[src/rtl/imem_loader.sv]
// imem_loader: boot-time instruction memory writer.
// Receives a program image as a byte stream (16-bit word count, then words low byte first),
// writes each assembled little-endian word to sequential word addresses starting at BASE_ADDR,
// and holds the core in reset until the image has fully loaded.
// Optional build macro: IMEM_LOADER_CHECKSUM_EN adds a trailing XOR checksum byte.
module imem_loader #(
    parameter int unsigned DEPTH_WORDS = 64,
    parameter logic [31:0] BASE_ADDR   = 32'h0000_0000
) (
    input  logic        i_clk,
    input  logic        i_rst,
    input  logic        i_start,
    input  logic        i_rx_valid,
    input  logic [7:0]  i_rx_data,
    output logic        o_rx_ready,
    output logic        o_we,
    output logic [31:0] o_addr,
    output logic [31:0] o_wdata,
    output logic        o_core_hold,
    output logic        o_busy,
    output logic        o_done,
    output logic        o_err
);

    // Explicit encodings keep the remaining states stable when CSUM is compiled out.
    typedef enum logic [2:0] {
        StIdle  = 3'd0,
        StLen0  = 3'd1,
        StLen1  = 3'd2,
        StData  = 3'd3,
        StWrite = 3'd4,
`ifdef IMEM_LOADER_CHECKSUM_EN
        StCsum  = 3'd5,
`endif
        StDone  = 3'd6,
        StErr   = 3'd7
    } state_t;

    state_t      r_state;
    state_t      w_state_next;

    logic [15:0] r_len;
    logic [15:0] r_widx;
    logic [1:0]  r_bidx;
    logic [23:0] r_word;
    logic [31:0] r_addr;
    logic [31:0] r_wdata;
`ifdef IMEM_LOADER_CHECKSUM_EN
    logic [7:0]  r_csum;
`endif

    logic        w_accept;
    logic        w_restart;
    logic [15:0] w_len_full;
    logic        w_len_too_big;
    logic        w_last_word;
    logic [31:0] w_word_addr;

    // Handshake and outputs are decoded purely from the state register.
    always_comb begin
        o_rx_ready = 1'b0;
        o_busy     = 1'b0;
        o_we       = 1'b0;
        o_done     = 1'b0;
        o_err      = 1'b0;
        unique case (r_state)
            StLen0, StLen1, StData: begin
                o_rx_ready = 1'b1;
                o_busy     = 1'b1;
            end
`ifdef IMEM_LOADER_CHECKSUM_EN
            StCsum: begin
                o_rx_ready = 1'b1;
                o_busy     = 1'b1;
            end
`endif
            StWrite: begin
                o_we   = 1'b1;
                o_busy = 1'b1;
            end
            StDone:  o_done = 1'b1;
            StErr:   o_err  = 1'b1;
            default: ;
        endcase
    end

    assign o_core_hold = (r_state != StDone);
    assign o_addr      = r_addr;
    assign o_wdata     = r_wdata;

    assign w_accept      = i_rx_valid && o_rx_ready;
    assign w_restart     = i_start &&
                           (r_state == StIdle || r_state == StDone || r_state == StErr);
    assign w_len_full    = {i_rx_data, r_len[7:0]};
    assign w_len_too_big = {16'h0000, w_len_full} > DEPTH_WORDS;
    assign w_last_word   = (r_widx == r_len - 16'd1);
    // Address arithmetic wraps at 32 bits by construction.
    assign w_word_addr   = BASE_ADDR + {14'h0000, r_widx, 2'b00};

    // State register.
    always_ff @(posedge i_clk or posedge i_rst) begin
        if (i_rst) begin
            r_state <= StIdle;
        end else begin
            r_state <= w_state_next;
        end
    end

    // Next-state logic.
    always_comb begin
        w_state_next = r_state;
        unique case (r_state)
            StIdle: begin
                if (i_start) w_state_next = StLen0;
            end
            StLen0: begin
                if (w_accept) w_state_next = StLen1;
            end
            StLen1: begin
                if (w_accept) begin
                    if (w_len_too_big) begin
                        w_state_next = StErr;
                    end else if (w_len_full == 16'h0000) begin
`ifdef IMEM_LOADER_CHECKSUM_EN
                        w_state_next = StCsum;
`else
                        w_state_next = StDone;
`endif
                    end else begin
                        w_state_next = StData;
                    end
                end
            end
            StData: begin
                if (w_accept && r_bidx == 2'd3) w_state_next = StWrite;
            end
            StWrite: begin
                if (w_last_word) begin
`ifdef IMEM_LOADER_CHECKSUM_EN
                    w_state_next = StCsum;
`else
                    w_state_next = StDone;
`endif
                end else begin
                    w_state_next = StData;
                end
            end
`ifdef IMEM_LOADER_CHECKSUM_EN
            StCsum: begin
                if (w_accept) w_state_next = (i_rx_data == r_csum) ? StDone : StErr;
            end
`endif
            StDone, StErr: begin
                if (i_start) w_state_next = StLen0;
            end
            default: w_state_next = StIdle;
        endcase
    end

    // Datapath: length capture, byte-lane assembly, write address/data registers, word index.
    always_ff @(posedge i_clk or posedge i_rst) begin
        if (i_rst) begin
            r_len   <= 16'h0000;
            r_widx  <= 16'h0000;
            r_bidx  <= 2'd0;
            r_word  <= 24'h000000;
            r_addr  <= 32'h0000_0000;
            r_wdata <= 32'h0000_0000;
        end else begin
            if (w_restart) begin
                r_widx <= 16'h0000;
                r_bidx <= 2'd0;
            end
            unique case (r_state)
                StLen0: if (w_accept) r_len[7:0] <= i_rx_data;
                StLen1: if (w_accept) r_len[15:8] <= i_rx_data;
                StData: begin
                    if (w_accept) begin
                        r_bidx <= 2'(r_bidx + 2'd1);
                        unique case (r_bidx)
                            2'd0: r_word[7:0]   <= i_rx_data;
                            2'd1: r_word[15:8]  <= i_rx_data;
                            2'd2: r_word[23:16] <= i_rx_data;
                            2'd3: begin
                                r_wdata <= {i_rx_data, r_word};
                                r_addr  <= w_word_addr;
                            end
                            default: ;
                        endcase
                    end
                end
                StWrite: r_widx <= r_widx + 16'd1;
                default: ;
            endcase
        end
    end

`ifdef IMEM_LOADER_CHECKSUM_EN
    // Running XOR over every accepted data byte; cleared on each new load.
    always_ff @(posedge i_clk or posedge i_rst) begin
        if (i_rst) begin
            r_csum <= 8'h00;
        end else if (w_restart) begin
            r_csum <= 8'h00;
        end else if (r_state == StData && w_accept) begin
            r_csum <= r_csum ^ i_rx_data;
        end
    end
`endif

endmodule

[config.mk]
export PLATFORM = asap7
export DESIGN_NAME = imem_loader
export DESIGN_NICKNAME = d
export VERILOG_FILES = /design/src/rtl/imem_loader.sv
export SDC_FILE = /design/constraint.sdc
export NUM_CORES = 1
export LEC_CHECK = 0
export BUFFER_PORTS_ARGS = -buffer_cell BUFx2_ASAP7_75t_R
export CAP_MARGIN = 20
export CORE_UTILIZATION = 40
export CORNER = TC
export CTS_BUF_LIST = BUFx8_ASAP7_75t_R
export DETAILED_ROUTE_END_ITERATION = 16
export GPL_ROUTABILITY_DRIVEN = 0
export PLACE_DENSITY_LB_ADDON = 0.25
export SLEW_MARGIN = 20
export SYNTH_ARGS = -nofsm -noshare
export SYNTH_HDL_FRONTEND = slang
export SYNTH_SLANG_ARGS = --single-unit
[constraint.sdc]
# times in ps, capacitances in fF
create_clock -name i_clk -period 670 [get_ports i_clk]
set_input_delay 33.5 -clock i_clk [delete_from_list [all_inputs] [get_ports i_clk]]
set_output_delay 33.5 -clock i_clk [all_outputs]
set_load 2 [all_outputs]
[asap7_excerpts/config.mk]
# From asap7/config.mk (excerpt)
# A value set with ?= is a default, which the design's own settings replace.
export DONT_USE_CELLS          = *x1p*_ASAP7* *xp*_ASAP7*
export DONT_USE_CELLS          += SDF* ICG*
export IO_PLACER_H             ?= M4
export IO_PLACER_V             ?= M5
export PLACE_DENSITY ?= 0.60
export MIN_ROUTING_LAYER       ?= M2
export MIN_CLK_ROUTING_LAYER   ?= M4
export MAX_ROUTING_LAYER       ?= M7
[asap7_excerpts/tech.lef]
# From asap7/lef/asap7_tech_1x_201209.lef (excerpt)
LAYER M1
  TYPE ROUTING ;
  DIRECTION VERTICAL ;
  PITCH 0.036 ;
  WIDTH 0.018 ;
END M1
LAYER M2
  TYPE ROUTING ;
  DIRECTION HORIZONTAL ;
  WIDTH 0.018 ;
  PITCH 0.045 0.036 ;
END M2
LAYER M3
  TYPE ROUTING ;
  DIRECTION VERTICAL ;
  PITCH 0.036 ;
  WIDTH 0.018 ;
END M3
LAYER M4
  TYPE ROUTING ;
  DIRECTION HORIZONTAL ;
  PITCH 0.048 ;
  WIDTH 0.024 ;
END M4
LAYER M5
  TYPE ROUTING ;
  DIRECTION VERTICAL ;
  PITCH 0.048 ;
  WIDTH 0.024 ;
END M5
LAYER M6
  TYPE ROUTING ;
  DIRECTION HORIZONTAL ;
  PITCH 0.064 ;
  WIDTH 0.032 ;
END M6
LAYER M7
  TYPE ROUTING ;
  DIRECTION VERTICAL ;
  PITCH 0.064 ;
  WIDTH 0.032 ;
  TYPE ROUTING ;
  DIRECTION VERTICAL ;
END M7
# From asap7/lef/asap7sc7p5t_28_R_1x_220121a.lef (excerpt)
SITE asap7sc7p5t
  CLASS CORE ;
  SIZE 0.054 BY 0.270 ;
END asap7sc7p5t
[asap7_excerpts/setRC.tcl]
# From asap7/setRC.tcl (excerpt)
# Resistance in kohm and capacitance in fF, per um of wire. Final timing uses extracted values instead.
set_layer_rc -layer M2 -resistance 4.62311E-02 -capacitance 1.84542E-01
set_layer_rc -layer M3 -resistance 3.63251E-02 -capacitance 1.53955E-01
set_layer_rc -layer M4 -resistance 2.03083E-02 -capacitance 1.89434E-01
set_layer_rc -layer M5 -resistance 1.93005E-02 -capacitance 1.71593E-01
set_layer_rc -layer M6 -resistance 1.18619E-02 -capacitance 1.76146E-01
set_layer_rc -layer M7 -resistance 1.25311E-02 -capacitance 1.47030E-01
set_wire_rc -signal -resistance 3.23151E-02 -capacitance 1.73323E-01
set_wire_rc -clock -resistance 5.13971E-02 -capacitance 1.44549E-01
[asap7_excerpts/cells.lib]
/* Parts of the Liberty data used for synthesis and timing (excerpt, values as in the source).
   Cells: for some kinds of gate, the type with the most instances after synthesis of run 1. Some
   cells of the worst setup path after synthesis of run 1 are included. Some of that path's arcs
   have their delay table, in full. Of an arc's conditions, only those that set its delay on the
   path are kept. All files have the units and conditions of the first. Everything else is left out.
   */
/* asap7/lib/NLDM/asap7sc7p5t_INVBUF_RVT_TT_nldm_220122.lib.gz */
library (asap7sc7p5t_INVBUF_RVT_TT_nldm_211120) {
  delay_model : table_lookup;
  capacitive_load_unit (1,ff);
  leakage_power_unit : "1pW";
  time_unit : "1ps";
  voltage_unit : "1V";
  nom_temperature : 25;
  nom_voltage : 0.7;
  operating_conditions (PVT_0P7V_25C) {
    process : 1;
    temperature : 25;
    voltage : 0.7;
  }
  lu_table_template (delay_template_7x7_x1) {
    variable_1 : input_net_transition;
    variable_2 : total_output_net_capacitance;
  }
  cell (BUFx2_ASAP7_75t_R) {
    area : 0.0729;
    pin (Y) {
      direction : output;
      function : "A";
      timing () {
        related_pin : "A";
        timing_sense : positive_unate;
        timing_type : combinational;
        cell_fall (delay_template_7x7_x1) {
          index_1 ("5, 10, 20, 40, 80, 160, 320");
          index_2 ("1.44, 2.88, 5.76, 11.52, 23.04, 46.08, 92.16");
          values ( \
            "18.469, 21.5177, 26.7805, 36.4587, 55.2937, 92.8053, 167.651", \
            "20.1543, 23.2247, 28.4881, 38.1668, 57.0363, 94.5265, 169.396", \
            "23.8343, 26.8191, 32.0155, 41.7962, 60.6564, 98.2173, 173.081", \
            "30.2713, 33.4216, 38.7057, 48.4234, 67.1997, 104.667, 179.54", \
            "39.1506, 42.5447, 48.1008, 57.9234, 76.8625, 114.324, 189.127", \
            "51.4428, 55.2048, 61.1634, 71.2342, 90.1515, 127.804, 202.553", \
            "67.8243, 72.1925, 78.8022, 89.4095, 108.375, 145.638, 220.33" \
          );
        }
      }
    }
    pin (A) {
      direction : input;
      capacitance : 0.534279;
    }
  }
  cell (INVx1_ASAP7_75t_R) {
    area : 0.04374;
    leakage_power () {
      value : 51.1588;
    }
    pin (Y) {
      direction : output;
      function : "!A";
    }
    pin (A) {
      direction : input;
      capacitance : 0.619928;
    }
  }
}
/* asap7/lib/NLDM/asap7sc7p5t_OA_RVT_TT_nldm_211120.lib.gz */
library (asap7sc7p5t_OA_RVT_TT_nldm_211120) {
  lu_table_template (delay_template_7x7_x1) {
    variable_1 : input_net_transition;
    variable_2 : total_output_net_capacitance;
  }
  cell (OA21x2_ASAP7_75t_R) {
    area : 0.10206;
    leakage_power () {
      value : 177.822;
    }
    pin (Y) {
      direction : output;
      function : "(A1 * B) + (A2 * B)";
      timing () {
        related_pin : "B";
        timing_sense : positive_unate;
        timing_type : combinational;
        when : "(A1 * !A2)";
        cell_rise (delay_template_7x7_x1) {
          index_1 ("5, 10, 20, 40, 80, 160, 320");
          index_2 ("1.44, 2.88, 5.76, 11.52, 23.04, 46.08, 92.16");
          values ( \
            "21.7928, 25.4705, 31.8497, 43.6419, 66.6094, 112.272, 203.448", \
            "22.9436, 26.6196, 33.0126, 44.8115, 67.7867, 113.45, 204.626", \
            "25.2324, 28.9025, 35.2839, 47.0827, 70.0692, 115.737, 206.917", \
            "29.2952, 33.0099, 39.4472, 51.2875, 74.2873, 119.955, 211.137", \
            "35.3927, 39.2085, 45.718, 57.6294, 80.7269, 126.425, 217.599", \
            "43.9124, 47.909, 54.5765, 66.5786, 89.7647, 135.739, 226.766", \
            "55.1543, 59.5648, 66.5564, 78.8002, 101.9, 147.681, 239.123" \
          );
        }
      }
    }
    pin (A1) {
      direction : input;
      capacitance : 0.554684;
    }
    pin (A2) {
      direction : input;
      capacitance : 0.584891;
    }
    pin (B) {
      direction : input;
      capacitance : 0.572654;
    }
  }
}
/* asap7/lib/NLDM/asap7sc7p5t_SEQ_RVT_TT_nldm_220123.lib */
library (asap7sc7p5t_SEQ_RVT_TT_nldm_220123) {
  cell (DFFASRHQNx1_ASAP7_75t_R) {
    area : 0.37908;
    leakage_power () {
      value : 288.555;
    }
    pin (QN) {
      direction : output;
      function : "IQN";
    }
    pin (CLK) {
      direction : input;
      capacitance : 0.462899;
    }
    pin (D) {
      direction : input;
      capacitance : 0.561679;
    }
    pin (RESETN) {
      direction : input;
      capacitance : 0.73979;
    }
    pin (SETN) {
      direction : input;
      capacitance : 1.07945;
    }
    ff (IQN,IQNN) {
      clear : "!SETN";
      clocked_on : "CLK";
      next_state : "!D";
      preset : "!RESETN";
    }
  }
}
/* asap7/lib/NLDM/asap7sc7p5t_SIMPLE_RVT_TT_nldm_211120.lib.gz */
library (asap7sc7p5t_SIMPLE_RVT_TT_nldm_211120) {
  lu_table_template (delay_template_7x7_x1) {
    variable_1 : input_net_transition;
    variable_2 : total_output_net_capacitance;
  }
  cell (NAND2x1_ASAP7_75t_R) {
    area : 0.08748;
    leakage_power () {
      value : 91.2355;
    }
    pin (Y) {
      direction : output;
      function : "(!A) + (!B)";
      timing () {
        related_pin : "B";
        timing_sense : negative_unate;
        timing_type : combinational;
        cell_rise (delay_template_7x7_x1) {
          index_1 ("5, 10, 20, 40, 80, 160, 320");
          index_2 ("0.72, 1.44, 2.88, 5.76, 11.52, 23.04, 46.08");
          values ( \
            "8.419, 11.4826, 17.3441, 28.825, 51.5979, 97.0323, 187.847", \
            "10.162, 13.1686, 19.0423, 30.5922, 53.3917, 98.8044, 189.635", \
            "13.3084, 16.7799, 22.6515, 34.1504, 57.0868, 102.469, 193.251", \
            "17.7759, 22.5123, 29.8862, 41.8162, 64.6018, 110.272, 200.694", \
            "24.1527, 30.6965, 40.686, 55.8825, 79.3889, 124.63, 215.237", \
            "33.4962, 42.2914, 56.0224, 77.1194, 108.249, 155.287, 246.146", \
            "47.5216, 58.9688, 78.0247, 106.629, 149.89, 212.137, 307.112" \
          );
        }
      }
    }
    pin (A) {
      direction : input;
      capacitance : 0.990183;
    }
    pin (B) {
      direction : input;
      capacitance : 0.990331;
    }
  }
}
# Use of the excerpt's cells after synthesis of run 1
# synth_cells_by_type
lib_cell	count	total_area_um2
DFFASRHQNx1	109	41.320
OA21x2	96	9.798
NAND2x1	95	8.311
INVx1	72	3.149
BUFx2	49	3.572
types not in the excerpt (29)	156	17.044
all cells	577	83.193

# Slew, load and delay along the worst setup path after synthesis of run 1
# No wires, ideal clock.
# synth_path_start
kind	register to register
launch_clock_arrival_ps	0.0
# synth_arcs
lib_cell	pins	edges	in_slew_ps	fanout	output_load_fF	cell_delay_ps
DFFASRHQNx1	CLK -> QN	rise -> fall	0.0	7	3.51	68.4
INVx1	A -> Y	fall -> rise	42.2	7	3.43	31.1
AND4x1	B -> Y	rise -> rise	38.7	4	3.09	47.3
NAND2x1	B -> Y	rise -> fall	35.1	9	4.95	28.5
OR2x2	B -> Y	fall -> fall	37.8	1	0.53	30.4
BUFx2	A -> Y	fall -> fall	9.0	8	7.47	31.0
BUFx2	A -> Y	fall -> fall	29.2	10	6.62	36.6
NAND2x1	B -> Y	fall -> rise	26.8	1	0.57	14.0
OA21x2	B -> Y	rise -> rise	17.6	1	0.56	22.4
# synth_capture
arrival_time_ps	309.8
required_ps	651.2
path_slack_ps	341.4

==> impl_metrics.py, run 1 <==
metrics = {
    "run_status": {
        "status": "finished with violations",
        "violations": "hold timing",
    },
    "worst_setup_path": {
        "cp-start-kind": "flop",
        "cp_slowest_cell": "DFFASRHQNx1",
        "criticalPathCategory": "flop to primary output",
        "cp_max_fo": 15,
        "end_kind": "primary output",
        "required_ps": 637,
        "critical_path.most_common_cell": "INVx1",
        "cp_cell_sequence": "INVx1 -> NAND2x1 -> INVx1 -> OR2x2 -> BUFx2",
        "cp.arrival_ps": 416,
        "max_stage_delay_ps": 95,
    },
    "global_routing": {
        "grt_pass1_vias": 4755,
        "grt_pass1_wl_um": 2470,
        "grt_usage_pct": 7.18,
        "grt_max_degree": 67,
        "grt.overflow.total": 0,
    },
    "yosys": {
        "synth_top_flop_cell": "DFFASRHQNx1",
        "ys_ff_latch": 109,
        "synthArstFlopShare_pct": 100,
        "yosys_warnings": 1,
        "ys_types": 34,
        "synth_area_leader_cell": "DFFASRHQNx1",
        "seq_area_frac_synth_pct": 49.7,
        "synth_top_area_share_pct": 49.7,
        "syn_inst": 577,
        "netlist_top_cells_area": "DFFASRHQNx1 50%, OA21x2 12%, NAND2x1 10%",
        "syn_area_um2": 83.2,
        "avgSynthCellArea_um2": 0.144,
    },
    "timing": {
        "setup_violations": 0,
        "worstMarginPinSlew_ps": 207,
        "fin_skew_ps": 4.36,
        "finalHoldViolCount": 4,
        "fin_crit_sh_pct": 67.1,
        "max_freq_mhz": 2220,
        "whs_ps": -1.18,
        "slew_headroom_pct": 35.4,
        "slew_violations": 0,
        "fin_tns_setup_ps": 0,
        "rsz0062_at_grt": "no",
        "finalCriticalPeriod_ps": 449,
    },
    "floorplanning": {
        "row_count": 53,
        "coreArea_um2": 206,
        "fp.dieArea_um2": 270,
        "die_w_um": 16.4,
        "die-height_um": 16.4,
        "start_util_pct": 40.5,
        "io_pins": 82,
    },
    "routing": {
        "num_vias": 5466,
        "wl_m4_um": 113,
        "detail_route.iter0.violations": 124,
        "m2Wirelength_um": 640,
        "drc_errors": 0,
        "wirelength_um": 1560,
        "firstDrtPassIters": 4,
        "postRouteAntennaNets": 0,
        "dr_wl_m3_um": 741,
        "wl_per_cell_um": 1.87,
        "vias_per_cell": 6.53,
    },
    "placement": {
        "dpl.hpwl_um": 1090,
        "post_dp_cell_area_um2": 92.7,
        "io_buffers": 65,
    },
    "clocking": {
        "clkSlewWorstSetupHoldPaths_ps": 20,
        "cts_tree": "done",
        "post-cts-setup-buffers": 0,
        "cts-root-buf": "BUFx8",
        "insertion_delay_ps": 57,
        "cts_resized": 0,
        "cts_hold_buf": 0,
        "cts_buffer_depth": 2,
        "numCtsBuffers": 9,
        "cts_sinks": 109,
        "htree_levels": 3,
    },
    "power": {
        "p_total_w": 0.000831,
        "p_leak_nw": 64.0,
        "vdd_drop_max_mv": 2.00,
        "pwr_density_cell_nw_per_um2": 8720,
    },
    "min_path": {
        "min_path_type": "primary input to async pin",
    },
    "layout": {
        "diodes": 0,
        "layout.nets": 738,
        "final_area_um2": 95.3,
        "multiInputGateArea_um2": 34.6,
        "final_core_util_pct": 46.3,
        "layout-drive-gt1-share_pct": 30.5,
        "fill_cells": 1078,
        "area_growth_pct": 14.5,
        "seq_area_um2": 41.3,
    },
    "run": {
        "maxCapViolCount": 0,
    },
}
-- registers in the layout, indices dropped and copies added (netlist names) --
name	cells
o_wdata	32
o_addr	16
r_widx	16
r_bidx	2
r_word	24
r_state	3
r_len	16
-- cell usage in the layout, fill, tap and decap left out, types with 2 or more instances in the layout --
| cell type | Yosys | final |
|---|---|---|
| TIELOx1 | 1 | 16 |
| AO32x1 | 2 | 2 |
| BUFx8 | 0 | 10 |
| XNOR2x2 | 10 | 10 |
| INVx2 | 1 | 2 |
| AND3x1 | 14 | 14 |
| OR4x1 | 6 | 6 |
| OA211x2 | 4 | 4 |
| BUFx2 | 49 | 65 |
| OR5x1 | 4 | 4 |
| AND4x1 | 5 | 5 |
| AO21x1 | 22 | 22 |
| AND2x2 | 5 | 5 |
| OA21x2 | 96 | 96 |
| AOI211x1 | 2 | 2 |
| OR3x1 | 21 | 21 |
| XOR2x2 | 12 | 12 |
| AO22x1 | 3 | 3 |
| NAND2x1 | 95 | 95 |
| OR2x2 | 9 | 9 |
| AOI21x1 | 4 | 4 |
| DFFASRHQNx1 | 109 | 109 |
| TIEHIx1 | 1 | 109 |
| INVx1 | 72 | 72 |
| NOR2x1 | 4 | 4 |
| AND5x1 | 4 | 4 |
| OAI21x1 | 13 | 13 |
-- cell usage after synthesis (3+ instances only) --
| library cell | number |
|---|---|
| AND2x2 | 5 |
| AND3x1 | 14 |
| AND4x1 | 5 |
| AND5x1 | 4 |
| AO21x1 | 22 |
| AO22x1 | 3 |
| AOI21x1 | 4 |
| BUFx2 | 49 |
| DFFASRHQNx1 | 109 |
| INVx1 | 72 |
| NAND2x1 | 95 |
| NOR2x1 | 4 |
| OA211x2 | 4 |
| OA21x2 | 96 |
| OAI21x1 | 13 |
| OR2x2 | 9 |
| OR3x1 | 21 |
| OR4x1 | 6 |
| OR5x1 | 4 |
| XNOR2x2 | 10 |
| XOR2x2 | 12 |
-- metrics by stage --
step	setup WS, ps	cells
2_1_floorplan	341	700
3_3_place_gp	263	821
3_5_place_dp	252	821
4_1_cts	220	837
5_1_grt	201	837
6_report	221	837
-- routing by layer --
layer  share of wire, %  vias up  global-route usage (%)
M7                    0        -                       0
M6                    0        0                       0
M5                  4.4        0                    2.90
M4                  7.2       65                    1.68
M3                   47      273                    13.4
M2                   41     3098                    17.6
M1                    -     2030                       -
-- worst paths after layout --
kind	from	endpoint	slack [ps]	cells past startpoint
setup / recovery	r_state[2]	o_busy	221	5
hold / removal	i_rst	o_wdata[0]	-1	2
setup reg to reg	r_state[0]	o_addr[9]	224	5
hold reg to reg	r_bidx[0]	r_bidx[0]	65	1
max in group asynchronous	i_rst	r_widx[6]	511	3
min in group i_clk	i_rx_data[5]	r_word[21]	11	2
-- where the power goes --
| group | leakage [nW] | switching (W) | internal, W |
|---|---|---|---|
| Combinational | 42.3 | 0.000164 | 0.000186 |
| Sequential | 18.6 | 0.0000652 | 0.000290 |
| Clock | 3.04 | 0.0000694 | 0.0000557 |
-- cells by family after synthesis --
family | Yosys count | share of synthesized area, %
compound gates | 149 | 18.8
xor+xnor | 22 | 4.24
buf+inv | 125 | 8.64
flops | 109 | 49.7
other cells | 2 | 0.105
simple gates | 170 | 18.6
-- worst max-delay path, delay by kind of cell, from the launching register on --
family	cells	cell delay (ps)
and+or+nand+nor	2	119
buffers and inverters	3	144
DFF	1	95
-- layout make-up --
class	instances	area share (%)
clock buffers	10	1.84
clock inverters	6	0.796
inverters	73	3.40
multi-input cells	341	36.3
flip-flops and latches	109	43.4
well taps	106	3.25
tie cells	125	5.74
repair buffers	67	5.28
Note: power is estimated with default switching activity, not from simulation.
==> run 2: changes to the inputs <==
==> constraint.sdc (replaced) <==
# times in ps, capacitances in fF
create_clock -name i_clk -period 380 [get_ports i_clk]
set_input_delay 19 -clock i_clk [delete_from_list [all_inputs] [get_ports i_clk]]
set_output_delay 19 -clock i_clk [all_outputs]
set_load 2 [all_outputs]
==> run 2 against run 1 <==
The flow still finishes with violations (hold timing). Clock power increased by 89%. Global-route usage up 0.098 points. Final area is 2.6% higher. Total power is 80% higher. Die area unchanged. Register-to-register slack got worse by 180 ps. Critical path type unchanged. Highest routed layer unchanged.
==> impl_metrics.py, run 2 (same netlist as run 1, synthesis figures left out) <==
metrics = {
    "layout": {
        "largest_reg_flops": 32,
        "fin_cells": 858,
        "final_cell_mix": "109 x DFFASRHQNx1, 109 x TIEHIx1, 96 x OA21x2",
        "layout-drive-gt1-share_pct": 32.6,
        "area_growth_pct": 17.4,
        "diodes": 0,
        "final_area_um2": 97.7,
        "layout.nets": 759,
    },
    "clocking": {
        "htree_levels": 3,
        "cts_buffer_depth": 2,
        "insertion_delay_ps": 58,
        "post-cts-setup-buffers": 0,
        "clkSlewWorstSetupHoldPaths_ps": 21,
        "cts-root-buf": "BUFx8",
        "numCtsBuffers": 9,
        "cts_tree": "done",
        "cts_sinks": 109,
    },
    "worst_setup_path": {
        "cp_max_fo": 14,
        "cp_cell_sequence": "AND2x2 -> NAND2x1 -> INVx1 -> OR2x2 -> BUFx2",
        "required_ps": 361,
        "end_kind": "primary output",
        "cp.arrival_ps": 347,
        "cp-start-kind": "flop",
        "criticalPathCategory": "flop to primary output",
        "max_stage_delay_ps": 89,
        "cp_slowest_cell": "DFFASRHQNx1",
        "crit_family": "simple AND/OR/NAND/NOR gates",
        "path_buf_inv": 2,
    },
    "power": {
        "vdd_drop_max_mv": 4.11,
        "p_leak_nw": 67.8,
        "p_switching_w": 0.000533,
        "swShare_pct": 35.7,
        "power_frac_clock_pct": 15.8,
        "pwr_density_cell_nw_per_um2": 15300,
        "power_frac_seq_pct": 40.8,
        "power_frac_comb_pct": 43.4,
        "p_int_w": 0.000961,
    },
    "timing": {
        "rsz0062_at_grt": "no",
        "max_freq_mhz": 2730,
        "slew_violations": 0,
        "setup_ws_ps": 13.7,
        "finalHoldViolCount": 4,
        "whs_ps": -2.08,
        "finalCriticalPeriod_ps": 366,
        "fin_crit_sh_pct": 96.4,
        "setup_violations": 0,
        "worstMarginPinSlew_ps": 166,
        "fin_tns_setup_ps": 0,
        "slew_headroom_pct": 48.3,
        "fin_skew_ps": 4.14,
    },
    "global_routing": {
        "grt_max_degree": 89,
        "grt_pass1_vias": 5131,
        "grt.overflow.total": 0,
        "grt_pass1_wl_um": 2520,
        "grt_usage_pct": 7.28,
    },
    "floorplanning": {
        "row_count": 53,
        "start_util_pct": 40.5,
        "die-height_um": 16.4,
        "die_w_um": 16.4,
        "coreArea_um2": 206,
        "io_pins": 82,
        "fp.dieArea_um2": 270,
    },
    "routing": {
        "firstDrtPassIters": 3,
        "wl_per_cell_um": 1.82,
        "wl_m4_um": 123,
        "drc_errors": 0,
        "wirelength_um": 1560,
        "detail_route.iter0.violations": 123,
        "m2Wirelength_um": 619,
        "num_vias": 5450,
        "postRouteAntennaNets": 0,
        "dr_wl_m3_um": 761,
        "vias_per_cell": 6.35,
    },
    "run_status": {
        "violations": "hold timing",
        "status": "finished with violations",
    },
    "min_path": {
        "min_path_type": "primary input to async pin",
    },
    "placement": {
        "placed_cells": 832,
        "pre_cts_slack_ps": 53.1,
        "post_dp_cell_area_um2": 94.1,
        "io_buffers": 65,
        "dpl.hpwl_um": 1100,
    },
    "run": {
        "maxCapViolCount": 0,
    },
}
## run 2: area by class of cell
type	instances	area, um2
tie cells	125	5.47
clock buffers	11	1.92
fillers	1074	108
well taps	106	3.09
multi-input cells	341	34.6
repair buffers	88	7.07
clock inverters	5	0.991
flip-flops and latches	109	41.3
inverters	73	3.24
## run 2: final timing paths
| kind | start | endpoint | slack [ps] | cells past startpoint |
|---|---|---|---|---|
| worst max-delay path | r_state[1] | o_busy | 14 | 5 |
| worst min-delay path | i_rst | o_addr[17] | -2 | 3 |
| worst max register to register | r_state[0] | o_addr[8] | 42 | 5 |
| worst min register to register | r_bidx[0] | r_bidx[0] | 65 | 1 |
| max in group asynchronous | i_rst | o_wdata[17] | 267 | 4 |
| min in group i_clk | i_rx_data[5] | r_word[13] | 13 | 3 |
## run 2: power by group through the flow
stage               combinational [W]  clock (W)  sequential (W)
floorplan                    0.000525          0        0.000604
global placement             0.000642          0        0.000618
detailed placement           0.000647          0        0.000619
CTS                          0.000652   0.000241        0.000610
global route                 0.000682   0.000250        0.000619
finish                       0.000648   0.000236        0.000610
## run 2: worst register-to-register path: cells and delay by family (launching register included)
family	cells	stage delay [ps]
buf+inv	2	75
flops	1	81
compound gates	1	74
simple gates	2	91
## run 2: timing repair
action | CTS | global route
resized for setup | 0 | 0
hold buffers | 10 | 0
setup endpoints to repair | 0 | 0
hold endpoints to repair | 79 | 0
## run 2: metal layers
metal | track usage (%) | part of all wire [%]
M3 | 14.6 | 49
M7 | 0 | 0
M4 | 2.01 | 7.9
M5 | 2.41 | 3.7
M2 | 16.8 | 40
M6 | 0 | 0
## run 2: stage by stage
| stage | power [W] | utilization (%) |
|---|---|---|
| detailed placement | 0.00127 | 45.8 |
| floorplan | 0.00113 | - |
| global placement | 0.00126 | 45.8 |
| global route | 0.00155 | 47.5 |
| finish | 0.00149 | 47.5 |
| CTS | 0.00150 | 47.5 |
